`config.mk`:
```
export PLATFORM = ihp-sg13g2
export DESIGN_NAME = axil_mem_slave
export DESIGN_NICKNAME = d
export VERILOG_FILES = /design/src/rtl/axil_mem_slave.sv
export SDC_FILE = /design/constraint.sdc
export NUM_CORES = 1
export LEC_CHECK = 0
export BUFFER_PORTS_ARGS = -buffer_cell sg13g2_buf_2
export CAP_MARGIN = 15
export CORE_MARGIN = 17
export CORE_UTILIZATION = 49
export CTS_BUF_LIST = sg13g2_buf_4
export DETAILED_ROUTE_END_ITERATION = 10
export PLACE_DENSITY = 0.79
export SLEW_MARGIN = 10
export SYNTH_ARGS = -nofsm -noshare
export SYNTH_HDL_FRONTEND = slang
export SYNTH_SLANG_ARGS = --single-unit
export TNS_END_PERCENT = 10
```
`constraint.sdc`:
```
create_clock -name CLK -period 1.2 [get_ports CLK]
set_input_delay 0.06 -clock CLK [delete_from_list [all_inputs] [get_ports CLK]]
set_output_delay 0.06 -clock CLK [all_outputs]
set_load 0.01 [all_outputs]
```
`src/rtl/axil_mem_slave.sv`:
```
// AXI4-Lite slave front end for the 128-byte Memory block. Handles one
// transaction at a time; partial-strobe writes go through a read-modify-write.
module axil_mem_slave #(
    parameter int ADDR_WIDTH  = 7,
    parameter int DATA_WIDTH  = 32,
    parameter int WRITE_FIRST = 1
) (
    input  logic                    CLK,
    input  logic                    RESETn,
    input  logic [ADDR_WIDTH-1:0]   AWADDR,
    input  logic                    AWVALID,
    output logic                    AWREADY,
    input  logic [DATA_WIDTH-1:0]   WDATA,
    input  logic [DATA_WIDTH/8-1:0] WSTRB,
    input  logic                    WVALID,
    output logic                    WREADY,
    output logic [1:0]              BRESP,
    output logic                    BVALID,
    input  logic                    BREADY,
    input  logic [ADDR_WIDTH-1:0]   ARADDR,
    input  logic                    ARVALID,
    output logic                    ARREADY,
    output logic [DATA_WIDTH-1:0]   RDATA,
    output logic [1:0]              RRESP,
    output logic                    RVALID,
    input  logic                    RREADY,
    output logic                    MEM_CS,
    output logic                    MEM_WE,
    output logic [ADDR_WIDTH-1:0]   MEM_WADDR,
    output logic [ADDR_WIDTH-1:0]   MEM_RADDR,
    output logic [DATA_WIDTH-1:0]   MEM_WDATA,
    input  logic [DATA_WIDTH-1:0]   MEM_RDATA
);

    localparam int STRB_W = DATA_WIDTH / 8;

    localparam logic [2:0] S_IDLE      = 3'd0;
    localparam logic [2:0] S_RMW_RD    = 3'd1;
    localparam logic [2:0] S_WR_COMMIT = 3'd2;
    localparam logic [2:0] S_WR_RESP   = 3'd3;
    localparam logic [2:0] S_RD_WAIT   = 3'd4;
    localparam logic [2:0] S_RD_RESP   = 3'd5;

    localparam logic [1:0] RESP_OKAY   = 2'b00;
    localparam logic [1:0] RESP_SLVERR = 2'b10;

    logic [2:0]            state_q, state_d;
    logic                  bvalid_q, bvalid_d;
    logic [1:0]            bresp_q, bresp_d;
    logic                  rvalid_q, rvalid_d;
    logic [1:0]            rresp_q, rresp_d;
    logic [DATA_WIDTH-1:0] rdata_q, rdata_d;
    logic                  mem_cs_q, mem_cs_d;
    logic                  mem_we_q, mem_we_d;
    logic [ADDR_WIDTH-1:0] mem_waddr_q, mem_waddr_d;
    logic [ADDR_WIDTH-1:0] mem_raddr_q, mem_raddr_d;
    logic [DATA_WIDTH-1:0] mem_wdata_q, mem_wdata_d;
    logic [DATA_WIDTH-1:0] wdata_q, wdata_d;
    logic [STRB_W-1:0]     wstrb_q, wstrb_d;

    logic                  wr_req, wr_sel, rd_sel, idle, wr_go, rd_go;
    logic [DATA_WIDTH-1:0] merged;

    // Ready is gated by reset as well so every output reads 0 while held in reset.
    assign idle   = (state_q == S_IDLE) && RESETn;
    assign wr_req = AWVALID && WVALID;
    assign wr_sel = wr_req && ((WRITE_FIRST != 0) || !ARVALID);
    assign rd_sel = ARVALID && ((WRITE_FIRST == 0) || !wr_req);
    assign wr_go  = idle && wr_sel;
    assign rd_go  = idle && rd_sel;

    assign AWREADY   = wr_go;
    assign WREADY    = wr_go;
    assign ARREADY   = rd_go;
    assign BVALID    = bvalid_q;
    assign BRESP     = bresp_q;
    assign RVALID    = rvalid_q;
    assign RRESP     = rresp_q;
    assign RDATA     = rdata_q;
    assign MEM_CS    = mem_cs_q;
    assign MEM_WE    = mem_we_q;
    assign MEM_WADDR = mem_waddr_q;
    assign MEM_RADDR = mem_raddr_q;
    assign MEM_WDATA = mem_wdata_q;

    always_comb begin
        merged = MEM_RDATA;
        for (int i = 0; i < STRB_W; i++) begin
            if (wstrb_q[i]) merged[8*i +: 8] = wdata_q[8*i +: 8];
        end
    end

    always_comb begin
        state_d     = state_q;
        bvalid_d    = bvalid_q;
        bresp_d     = bresp_q;
        rvalid_d    = rvalid_q;
        rresp_d     = rresp_q;
        rdata_d     = rdata_q;
        mem_cs_d    = mem_cs_q;
        mem_we_d    = mem_we_q;
        mem_waddr_d = mem_waddr_q;
        mem_raddr_d = mem_raddr_q;
        mem_wdata_d = mem_wdata_q;
        wdata_d     = wdata_q;
        wstrb_d     = wstrb_q;
        case (state_q)
            S_IDLE: begin
                if (wr_go) begin
                    if ((|AWADDR[1:0]) || (WSTRB == '0)) begin
                        bvalid_d = 1'b1;
                        bresp_d  = (|AWADDR[1:0]) ? RESP_SLVERR : RESP_OKAY;
                        state_d  = S_WR_RESP;
                    end else if (WSTRB == '1) begin
                        mem_waddr_d = AWADDR;
                        mem_wdata_d = WDATA;
                        mem_cs_d    = 1'b1;
                        mem_we_d    = 1'b1;
                        state_d     = S_WR_COMMIT;
                    end else begin
                        // mem_raddr_q keeps the target address for the commit cycle.
                        mem_raddr_d = AWADDR;
                        mem_cs_d    = 1'b1;
                        mem_we_d    = 1'b0;
                        wdata_d     = WDATA;
                        wstrb_d     = WSTRB;
                        state_d     = S_RMW_RD;
                    end
                end else if (rd_go) begin
                    if (|ARADDR[1:0]) begin
                        rdata_d  = '0;
                        rresp_d  = RESP_SLVERR;
                        rvalid_d = 1'b1;
                        state_d  = S_RD_RESP;
                    end else begin
                        mem_raddr_d = ARADDR;
                        mem_cs_d    = 1'b1;
                        state_d     = S_RD_WAIT;
                    end
                end
            end
            S_RMW_RD: begin
                mem_wdata_d = merged;
                mem_waddr_d = mem_raddr_q;
                mem_we_d    = 1'b1;
                state_d     = S_WR_COMMIT;
            end
            S_WR_COMMIT: begin
                mem_cs_d = 1'b0;
                mem_we_d = 1'b0;
                bvalid_d = 1'b1;
                bresp_d  = RESP_OKAY;
                state_d  = S_WR_RESP;
            end
            S_WR_RESP: begin
                if (BREADY) begin
                    bvalid_d = 1'b0;
                    state_d  = S_IDLE;
                end
            end
            S_RD_WAIT: begin
                rdata_d  = MEM_RDATA;
                rresp_d  = RESP_OKAY;
                rvalid_d = 1'b1;
                mem_cs_d = 1'b0;
                state_d  = S_RD_RESP;
            end
            S_RD_RESP: begin
                if (RREADY) begin
                    rvalid_d = 1'b0;
                    state_d  = S_IDLE;
                end
            end
            default: state_d = S_IDLE;
        endcase
    end

    always_ff @(posedge CLK or negedge RESETn) begin
        if (!RESETn) begin
            state_q     <= S_IDLE;
            bvalid_q    <= 1'b0;
            bresp_q     <= '0;
            rvalid_q    <= 1'b0;
            rresp_q     <= '0;
            rdata_q     <= '0;
            mem_cs_q    <= 1'b0;
            mem_we_q    <= 1'b0;
            mem_waddr_q <= '0;
            mem_raddr_q <= '0;
            mem_wdata_q <= '0;
            wdata_q     <= '0;
            wstrb_q     <= '0;
        end else begin
            state_q     <= state_d;
            bvalid_q    <= bvalid_d;
            bresp_q     <= bresp_d;
            rvalid_q    <= rvalid_d;
            rresp_q     <= rresp_d;
            rdata_q     <= rdata_d;
            mem_cs_q    <= mem_cs_d;
            mem_we_q    <= mem_we_d;
            mem_waddr_q <= mem_waddr_d;
            mem_raddr_q <= mem_raddr_d;
            mem_wdata_q <= mem_wdata_d;
            wdata_q     <= wdata_d;
            wstrb_q     <= wstrb_d;
        end
    end

endmodule
```
=== Word-level counts from Yosys, hierarchy flattened ===
Cells that the tools add are included.

* Bits in registers: 125
* Bits of input ports: 89
* Output and inout bits: 89
* Word-level logic and storage cells: 121

* Equality and inequality tests: 21
* Multiplexer cells: 55
* Bitwise gates (word level): 2
* Reductions and logical operators: 30

{| class="wikitable"
|+ Operator list
! kind !! count
|-
| $mux W32 || 6
|-
| $pmux W32 S2 || 2
|-
| $mux W7 || 8
|-
| $mux W8 || 4
|-
| $reduce_and A4 Y1 || 5
|-
| $ne A2 B2 Y1 const B || 9
|-
| $pmux W3 S6 || 1
|-
| $mux W2 || 8
|-
| $mux W1 || 15
|-
| $pmux W7 S2 || 1
|-
| $mux W3 || 4
|-
| $reduce_and A5 Y1 || 2
|-
| $reduce_bool A2 Y1 || 5
|-
| $ne A3 B3 Y1 const B || 3
|-
| $pmux W1 S3 || 3
|-
| $reduce_and A3 Y1 || 3
|-
| $reduce_bool A3 Y1 || 3
|-
| $pmux W2 S2 || 2
|-
| $eq A3 B2 Y1 const B || 2
|-
| $eq A3 B3 Y1 const B || 2
|-
| $ne A2 B1 Y1 const B || 3
|-
| $reduce_or A2 Y1 || 3
|-
| $logic_and A1 B1 Y1 || 5
|-
| $eq A4 B4 Y1 const B || 1
|-
| other kinds (7) || 8
|}

=== Longest topological paths before layout ===
Gate-level depths: netlist of run 1.

* Depth after elaboration: 7
* Mapped depth: 9
* Depth with buffers taken out: 5

=== Worst setup path before layout of run 1 ===
OpenSTA, ideal clock, no wires.

* Kind: register -> register
* Start point: register state_q[2]
* End point: register mem_waddr_q[6] (netlist: MEM_WADDR[6])
* Setup time: 122 ps
* Arrival: 1061 ps
* Data required time: 1078 ps
* Path slack: 17 ps
* Stages on the path, launching flop included: 8
* Buffers on the path: 3
* Period minus slack after synthesis: 1183 ps
* Cell sequence: dfrbpq_1 -> buf_4 -> or2_1 -> or4_1 -> o21ai_1 -> buf_8 -> buf_16 -> mux2_1

* Longest elaborated chain between the ends: 5
* Elaborated cells on any way between the ends: 10
* Classes of those cells: eq/ne: 4; mux: 1; reduce/logical: 5

{| class="wikitable"
|+ Ends and longest elaborated chain
! what !! line !! source
|-
| start, declared || 47 || <nowiki>logic [2:0] state_q, state_d;</nowiki>
|-
| start signal, assigned || 194 || <nowiki>state_q <= state_d;</nowiki>
|-
| $logic_not A3 Y1 || 65, 107 ||
|-
| $logic_and A1 B1 Y1 || 65 || <nowiki>assign idle = (state_q == S_IDLE) && RESETn;</nowiki>
|-
| $logic_and A1 B1 Y1 || 69 || <nowiki>assign wr_go = idle && wr_sel;</nowiki>
|-
| $ne A2 B2 Y1 (no line) || - ||
|-
| $reduce_and A4 Y1 (no line) || - ||
|-
| end signal, assigned || 202 || <nowiki>mem_waddr_q <= mem_waddr_d;</nowiki>
|-
| end, declared || 55 || <nowiki>logic [ADDR_WIDTH-1:0] mem_waddr_q, mem_waddr_d;</nowiki>
|}

Parallel ways exist; a longest one is shown, timed or not.
A chain may end at the register's enable or synchronous reset.

=== Final worst setup path of run 1 ===
* Start point: input port WSTRB[1]
* End point: register mem_wdata_q[8] (netlist: MEM_WDATA[8])

* Longest elaborated chain between the ends: 4
* Elaborated cells on any way between the ends: 6
* Classes of those cells: eq/ne: 3; reduce/logical: 3

{| class="wikitable"
|+ Ends and longest elaborated chain
! what !! line !! source
|-
| start, declared || 14 || <nowiki>input logic [DATA_WIDTH/8-1:0] WSTRB,</nowiki>
|-
| $logic_not A4 Y1 || 110 || <nowiki>if ((|AWADDR[1:0]) || (WSTRB == '0)) begin</nowiki>
|-
| $logic_or A1 B1 Y1 || 110 ||
|-
| $ne A2 B2 Y1 (no line) || - ||
|-
| $reduce_and A4 Y1 (no line) * || - ||
|-
| end signal, assigned || 204 || <nowiki>mem_wdata_q <= mem_wdata_d;</nowiki>
|-
| end, declared || 57 || <nowiki>logic [DATA_WIDTH-1:0] mem_wdata_q, mem_wdata_d;</nowiki>
|}

Mark *: on every way between the ends. The rest lies on a longest branch, timed or not.

==> impl_metrics.ini, run 1 <==
[timing]
slew_violations = 0
drv_fanout = 1
rsz0062_at_grt = true
finalWorstSetupSlack_ns = -0.0874
max_slew_margin_pct = 90.0
fin_worst_skew_ns = 0.0119
finalCriticalPeriod_ns = 1.29
fin_crit_sh_pct = 107
tightest_slew_ns = 0.250
fin_setup_tns_ns = -2.51
hold_viol_final = 0
max_freq_ghz = 0.777
setup_viol = 37
holdWs_ns = 0.0472

[placement]
dp.cells = 678
dpl_cell_area_sq_um = 12900
dp_hpwl_um = 18500
place.gp.congestion = 0.546
io_buffers = 175
dp_slack_ns = -0.0462

[worst_setup_path]
crit_top_cell = buf_2
slowest_delay_ns = 0.36
cp-end-kind = register
cp_max_fo = 8
crit_path_start_kind = input port
critical_path_class = input port to register
required_ns = 1.46
slowest_stage = dlygate4sd3_1
cp_cell_sequence = dlygate4sd3_1, buf_2, nand4_1, or4_1, o21ai_1, buf_8, buf_2, mux2_1
cp.arrival_ns = 1.55

[detailed_routing]
wl_metal2_um = 14200
drc = 0
wl_metal4_um = 976
detail-route-antenna-nets = 0
dr_wl_metal3_um = 11400
routed_via_density = 5.86
dr.pass1.iters = 4
vias = 4850
totalWireLength_um = 26500
drt-initial-drc-count = 261
wl_per_cell_um = 32.1

[cts]
clk_pin_slew_ns = 0.04
cts_sinks = 123
h-tree-depth = 5
cts_buffers = 49
clkLatencyLatePin_ns = 0.38
cts_tree = done
cts-root-buf = buf_4
cts_max_path_buffers = 3

[global_route]
gr-total-overflow = 0
antenna_found_initial = 0
grt_max_degree = 17
grt_pass1_wl_um = 40200
grt_pass1_vias = 5275
grt_usage_pct = 10.6

[yosys]
synth-seq-cells = 123
synth_cells = 453
ys_seq_area_share_pct = 55.0
avgSynthCellArea_sq_um = 24.2
synth_area_sq_um = 11000
yosysWarningCount = 1
synthDistinctLibCells = 29

[pwr]
p_int_mw = 12.1
clockPowerShare_pct = 16.7
sw_frac_of_total_pct = 22.6
power.density_nw_per_um2 = 1020
p_switching_mw = 3.55
ir_drop_v = 0.0111
total_power_mw = 15.7
pwr-share-comb_pct = 31.0
power_frac_seq_pct = 52.3
power.leakage_nw = 564

[final_layout]
final_util_pct = 70.1
area_growth_pct = 40.3
antennaDiodeCount = 0
nets = 913
stdcell_area_sq_um = 15400
drive_gt1_share_pct = 33.6
instances_no_fill = 827

[die]
std_cell_rows = 39
die_x_um = 184
dieArea_sq_um = 33700
coreArea_sq_um = 21900
io-pin-count = 178
tapCellCount = 0
chipHeight_um = 184
start_util_pct = 50.0

[outcome]
run_status = finished with violations
violations = fanout limit, setup timing

[job]
max_cap_violations = 0

[hold_path]
worst_hold_path_type = input port to register
==> layout make-up <==
cell class | instances | area (sq um)
sequential | 123 | 6030
tie | 2 | 14.5
multi-input combinational | 287 | 4310
clock buffer | 49 | 711
timing repair buffer | 350 | 4210
fill | 898 | 6560
clock inverter | 5 | 27.2
inverter | 11 | 74.4
==> power by group through the flow <==
stage	combinational (mW)	sequential, mW	clock [mW]
global route	5.18	8.33	2.86
detailed placement	4.37	8.22	0
finish	4.85	8.20	2.62
floorplan	2.59	8.29	0
global placement	4.25	8.19	0
CTS	4.58	8.19	2.62
==> registers in the layout, summed over array words and instances (netlist names) <==
signal     count
MEM_WDATA     32
RDATA         32
wdata_q       32
MEM_RADDR      7
MEM_WADDR      7
wstrb_q        4
state_q        3
BRESP          1
BVALID         1
MEM_CS         1
MEM_WE         1
RRESP          1
RVALID         1
==> worst max-delay path, delay by kind of cell <==
kind,cells,cell delay [ns]
buf+inv,4,0.73
compound gates,1,0.23
mux,1,0.16
simple gates,2,0.37
==> cell families (layout without fill, tap and decap cells) <==
family,Yosys count,after routing,synth area share [%]
other cells,1,2,0.0662
buf+inv,42,415,5.86
simple gates,79,79,6.49
flops,123,123,55.0
compound gates,24,24,2.13
mux,184,184,30.5
==> routing by layer <==
layer   share of wire (%)  vias to the layer above  track usage (%)
Metal1                  -                     2440                -
Metal2                 53                     2286             27.2
Metal3                 43                      124             16.3
Metal4                3.7                        0            0.280
Metal5                  0                        -                0
==> synth_stat cells <==
library cell | instances | area [sq um]
mux2_1 | 184 | 3340
dfrbpq_1 | 123 | 6030
and2_1 | 36 | 327
o21ai_1 | 14 | 127
buf_1 | 12 | 87.1
nand2_1 | 11 | 79.8
inv_1 | 10 | 54.4
buf_16 | 7 | 318
nand3_1 | 7 | 63.5
nor2_1 | 7 | 50.8
buf_2 | 5 | 45.4
buf_4 | 5 | 72.6
a21oi_1 | 4 | 36.3
a22oi_1 | 4 | 43.4
nor2b_1 | 4 | 36.3
nor3_1 | 3 | 27.2
buf_8 | 2 | 47.2
nand4_1 | 2 | 21.8
nor2_2 | 2 | 21.8
or2_1 | 2 | 18.1
a21o_1 | 1 | 12.7
a21oi_2 | 1 | 14.5
inv_8 | 1 | 18.1
nand2b_1 | 1 | 9.07
nand3b_1 | 1 | 12.7
or3_1 | 1 | 12.7
or4_1 | 1 | 14.5
or4_2 | 1 | 16.3
tielo | 1 | 7.26
==> layout by cell type (no fill, tap or decap), drive strengths merged <==
| master | synthesis | layout |
|---|---|---|
| nand4 | 2 | 2 |
| nand3 | 7 | 7 |
| nand2b | 1 | 1 |
| mux2 | 184 | 184 |
| a21o | 1 | 1 |
| or2 | 2 | 2 |
| or4 | 2 | 2 |
| nand3b | 1 | 1 |
| dlygate4sd3 | 0 | 86 |
| a22oi | 4 | 4 |
| o21ai | 14 | 14 |
| nand2 | 11 | 11 |
| tielo | 1 | 2 |
| nor3 | 3 | 3 |
| buf | 31 | 313 |
| dfrbpq | 123 | 123 |
| or3 | 1 | 1 |
| nor2 | 9 | 9 |
| nor2b | 4 | 4 |
| a21oi | 5 | 5 |
| inv | 11 | 16 |
| and2 | 36 | 36 |
==> timing repair <==
item                                   in CTS  in global routing
cloned                                      0                  0
endpoints found under the hold margin     115                  1
setup endpoints to repair                  46                 93
pin swaps                                   0                  4
setup buffers                               1                  8
resized for setup                          13                 20
hold buffers                               85                  1
==> worst paths after layout <==
kind	start	end	slack, ns	depth (start not counted)
max	WSTRB[1]	MEM_WDATA[8]	-0.09	8
min	AWADDR[0]	BRESP[1]	0.05	4
max reg2reg	state_q[1]	MEM_WDATA[8]	-0.07	6
min reg2reg	MEM_RADDR[1]	MEM_RADDR[1]	0.29	1
max in group asynchronous	RESETn	MEM_WDATA[19]	0.33	5
min in group asynchronous	RESETn	RDATA[10]	0.09	2
No activity file was read; power rests on OpenSTA's default activity.
==> run 2, diff against run 1 <==
--- a/config.mk
+++ b/config.mk
@@ -12,7 +12,7 @@
 export CTS_BUF_LIST = sg13g2_buf_4
 export DETAILED_ROUTE_END_ITERATION = 10
 export PLACE_DENSITY = 0.79
-export SLEW_MARGIN = 10
+export SKIP_LAST_GASP = 1
 export SYNTH_ARGS = -nofsm -noshare
 export SYNTH_HDL_FRONTEND = slang
 export SYNTH_SLANG_ARGS = --single-unit
==> impl_metrics.ini, run 2 (synthesis results as in run 1) <==
[outcome]
run_status = finished with violations
violations = fanout limit, setup timing

[worst_setup_path]
cp-end-kind = register
cp_max_fo = 7
required_ns = 1.47
cp.arrival_ns = 1.58
crit_path_start_kind = input port
critical_path_class = input port to register

[final_layout]
fillers = 898
drive_gt1_share_pct = 33.0
mostFrequentLayoutCell = buf_2
area_growth_pct = 40.2
antennaDiodeCount = 0
mostFrequentLayoutCells = 186 x buf_2, 184 x mux2_1, 121 x dfrbpq_1
stdcell_area_sq_um = 15400
final_util_pct = 70.0
nets = 913

[die]
chipHeight_um = 184
io-pin-count = 178
dieArea_sq_um = 33700
tapCellCount = 0
std_cell_rows = 39
die_x_um = 184
coreArea_sq_um = 21900
start_util_pct = 50.0

[cts]
cts_tree = done
cts_buffers = 49
cts_max_path_buffers = 3
clk_pin_slew_ns = 0.04
clkLatencyLatePin_ns = 0.39
cts_sinks = 123
cts-root-buf = buf_4
h-tree-depth = 5

[timing]
setup_viol = 38
drv_fanout = 1
max_freq_ghz = 0.765
hold_viol_final = 0
holdWs_ns = 0.0331
slew_violations = 0
finalCriticalPeriod_ns = 1.31
max_slew_margin_pct = 90.0
rsz0062_at_grt = true
finalWorstSetupSlack_ns = -0.107
tightest_slew_ns = 0.252
fin_crit_sh_pct = 109
fin_worst_skew_ns = 0.0152

[placement]
io_buffers = 175
place.gp.congestion = 0.546
dp_hpwl_um = 18500
dpl_cell_area_sq_um = 12900

[detailed_routing]
vias = 4894
routed_via_density = 5.92
detail-route-antenna-nets = 0
totalWireLength_um = 26500
dr_wl_metal3_um = 11400
wl_metal4_um = 990
wl_metal2_um = 14200
top_layer = Metal5
dr.pass1.iters = 4
drt-initial-drc-count = 239
wl_per_cell_um = 32.1
drc = 0

[pwr]
ir_drop_v = 0.0111
power.leakage_nw = 564
power.density_nw_per_um2 = 1020

[global_route]
grt_pass1_wl_um = 40200
grt_usage_pct = 10.6
grt_max_degree = 17
grt_pass1_vias = 5271
gr-total-overflow = 0
antenna_found_initial = 0

[job]
max_cap_violations = 0

[hold_path]
worst_hold_path_type = input port to register
-- run 2: changes by cell type in the layout (fill, tap and decap cells not counted) --
cell,delta
nor3_2,-1
buf_2,-2
buf_4,-1
buf_8,-2
nor3_1,+1
buf_1,+4
buf_16,+1
-- run 2: final cells by class --
cell class / instances / area (sq um) / share of cell area [%]
Tie cell: 2 / 14.5 / 0.0945
Timing Repair Buffer: 350 / 4210 / 27.4
Inverter: 11 / 74.4 / 0.484
Multi-Input combinational cell: 287 / 4300 / 28.0
Clock buffer: 49 / 711 / 4.63
Sequential cell: 123 / 6030 / 39.2
Clock inverter: 5 / 27.2 / 0.177
-- run 2: worst max-delay path, cell delays in order --
cell           delay (ns)
dlygate4sd3_1        0.37
buf_2                0.11
nand4_1              0.15
or4_1                0.23
o21ai_1              0.23
buf_8                0.16
buf_1                0.10
mux2_1               0.16
-- run 2: final timing paths --
check / endpoint / startpoint / slack, ns / cells past startpoint
hold reg to reg: MEM_RADDR[1] / MEM_RADDR[1] / 0.29 / 1
hold / removal: BRESP[1] / AWADDR[0] / 0.03 / 4
max in group asynchronous: MEM_WDATA[18] / RESETn / 0.33 / 5
min in group asynchronous: RDATA[10] / RESETn / 0.09 / 2
setup / recovery: MEM_WADDR[3] / WSTRB[1] / -0.11 / 8
setup reg to reg: MEM_WADDR[3] / state_q[1] / -0.07 / 6
-- run 2: repair_timing --
item	CTS	global route
endpoints found under the setup margin	46	93
pin swaps	0	5
gates resized for setup	9	18
hold buffers	85	1
setup buffers	1	8
cloned	0	0
endpoints found under the hold margin	115	1
-- run 2: metal layers --
metal	GRT usage, %	up-vias
Metal3	16.2	119
Metal5	0	-
Metal1	-	2440
Metal2	27.2	2333
Metal4	0.240	2
-- run 2: per-stage QoR --
| step | total power, mW | setup slack, ns | cells | TNS, ns |
|---|---|---|---|---|
| 2_1_floorplan | 10.9 | 0.0172 | 454 | 0 |
| 3_3_place_gp | 12.4 | -0.0151 | 678 | -0.118 |
| 3_5_place_dp | 12.6 | -0.0462 | 678 | -0.606 |
| 4_1_cts | 15.4 | -0.0246 | 818 | -0.461 |
| 5_1_grt | 16.3 | -0.117 | 827 | -4.89 |
| 6_report | 15.6 | -0.107 | 827 | -3.25 |
-- run 2: report_power, final --
part	switching [mW]	total [mW]	internal, mW
clock	1.13	2.63	1.50
sequential	0.567	8.20	7.63
combinational	1.86	4.82	2.96
==> run 3, diff against run 2 <==
--- a/config.mk
+++ b/config.mk
@@ -8,10 +8,10 @@
 export BUFFER_PORTS_ARGS = -buffer_cell sg13g2_buf_2
 export CAP_MARGIN = 15
 export CORE_MARGIN = 17
-export CORE_UTILIZATION = 49
+export CORE_UTILIZATION = 55
 export CTS_BUF_LIST = sg13g2_buf_4
 export DETAILED_ROUTE_END_ITERATION = 10
-export PLACE_DENSITY = 0.79
+export PLACE_DENSITY = 0.84
 export SKIP_LAST_GASP = 1
 export SYNTH_ARGS = -nofsm -noshare
 export SYNTH_HDL_FRONTEND = slang
==> constraint.sdc (replaced) <==
create_clock -name CLK -period 1.6 [get_ports CLK]
set_input_delay 0.08 -clock CLK [delete_from_list [all_inputs] [get_ports CLK]]
set_output_delay 0.08 -clock CLK [all_outputs]
set_load 0.01 [all_outputs]
==> impl_metrics.ini, run 3 (synthesis results as in run 1) <==
[cts]
cts_buffers = 49
h-tree-depth = 5
clk_pin_slew_ns = 0.03
cts_sinks = 123
clkLatencyLatePin_ns = 0.38
cts_max_path_buffers = 3
cts_tree = done
ctsResizeCount = 0
cts-root-buf = buf_4

[timing]
holdWs_ns = 0.0364
fin_worst_skew_ns = 0.0167
finalWorstSetupSlack_ns = 0.204
fin_crit_sh_pct = 87.2
hold_viol_final = 0
max_slew_margin_pct = 88.5
max_freq_ghz = 0.716
tightest_slew_ns = 0.287
setup_viol = 0
slew_violations = 0
rsz0062_at_grt = false
fin_setup_tns_ns = 0
finalCriticalPeriod_ns = 1.40
drv_fanout = 1

[detailed_routing]
drt-initial-drc-count = 217
totalWireLength_um = 25400
dr.pass1.iters = 4
detail-route-antenna-nets = 0
vias = 4700
routed_via_density = 5.90
wl_per_cell_um = 31.9
drc = 0

[global_route]
grt_usage_pct = 11.1
gr-total-overflow = 0
antenna_found_initial = 0
grt_max_degree = 17
grt_pass1_vias = 5110
grt_pass1_wl_um = 38500

[placement]
dpl_cell_area_sq_um = 12400
dp_hpwl_um = 17600
dp.cells = 657
place.gp.congestion = 0.582
dp_slack_ns = 0.184
io_buffers = 175

[final_layout]
antennaDiodeCount = 0
mostFrequentLayoutCell = buf_2
final_util_pct = 76.2
area_growth_pct = 33.1
mostFrequentLayoutCells = 190 x buf_2, 184 x mux2_1, 123 x dfrbpq_1
instances_no_fill = 797
nets = 883
stdcell_area_sq_um = 14600
drive_gt1_share_pct = 30.6

[pwr]
ir_drop_v = 0.00947
power.density_nw_per_um2 = 774
total_power_mw = 11.3
power.leakage_nw = 425

[hold_path]
worst_hold_path_type = input port to register

[die]
dieArea_sq_um = 30700
io-pin-count = 178
tapCellCount = 0
chipHeight_um = 175
die_x_um = 175
coreArea_sq_um = 19100
std_cell_rows = 36
start_util_pct = 57.3

[worst_setup_path]
critical_path_class = register to register
critPathTopFamily = buffers and inverters
cp_max_fo = 8
cp_cell_sequence = buf_1, inv_1, nand2_1, a21oi_1, buf_1, buf_2, mux2_1
cp-end-kind = register
required_ns = 1.85
crit_top_cell = buf_1
crit_path_start_kind = register
crit_buf_inv = 4
slowest_stage = buf_2
cp.arrival_ns = 1.65
slowest_delay_ns = 0.22

[outcome]
violations = fanout limit
run_status = finished with violations

[job]
max_cap_violations = 0
[run 3: what timing repair did]
| action | 4_1_cts | 5_1_grt |
|---|---|---|
| endpoints found under the setup margin | 0 | 0 |
| hold buffers | 86 | 0 |
| setup buffers | 0 | 0 |
| hold endpoints to repair | 111 | 0 |
[run 3: area by class of cell]
type                       instances  area, sq um
fill                             692         4560
inverter                          11         72.6
tie                                2         14.5
clock inverter                     5         27.2
timing repair buffer             320         3450
sequential                       123         6030
clock buffer                      49          711
multi-input combinational        287         4280
[run 3: per-layer routing]
layer   wire, um  up-vias  part of all wire (%)  global-route usage, %
Metal1         -     2369                     -                      -
Metal2     13400     2216                    53                   28.5
Metal4       685        0                   2.7                  0.176
Metal3     11300      115                    44                   17.2
Metal5         0        -                     0                      0
[run 3: final timing paths]
check / depth (start not counted) / start / slack (ns) / to
setup / recovery: 7 / state_q[0] / 0.20 / RDATA[3]
max in group asynchronous: 6 / RESETn / 0.58 / RDATA[4]
hold reg to reg: 1 / MEM_RADDR[0] / 0.29 / MEM_RADDR[0]
min in group asynchronous: 2 / RESETn / 0.07 / MEM_WDATA[26]
setup reg to reg: 7 / state_q[0] / 0.20 / RDATA[3]
hold / removal: 5 / RESETn / 0.04 / state_q[2]
[run 3: report_power, final]
group | switching, mW | internal [mW]
Clock | 0.848 | 1.12
Sequential | 0.435 | 5.72
Combinational | 1.30 | 1.86
Total | 2.58 | 8.71
[run 3: tightest hold or removal path: stages]
cell and delay [ns]:
buf_2 0.08, nand2_1 0.07, nor2_1 0.04, a22oi_1 0.07, nor2_1 0.04
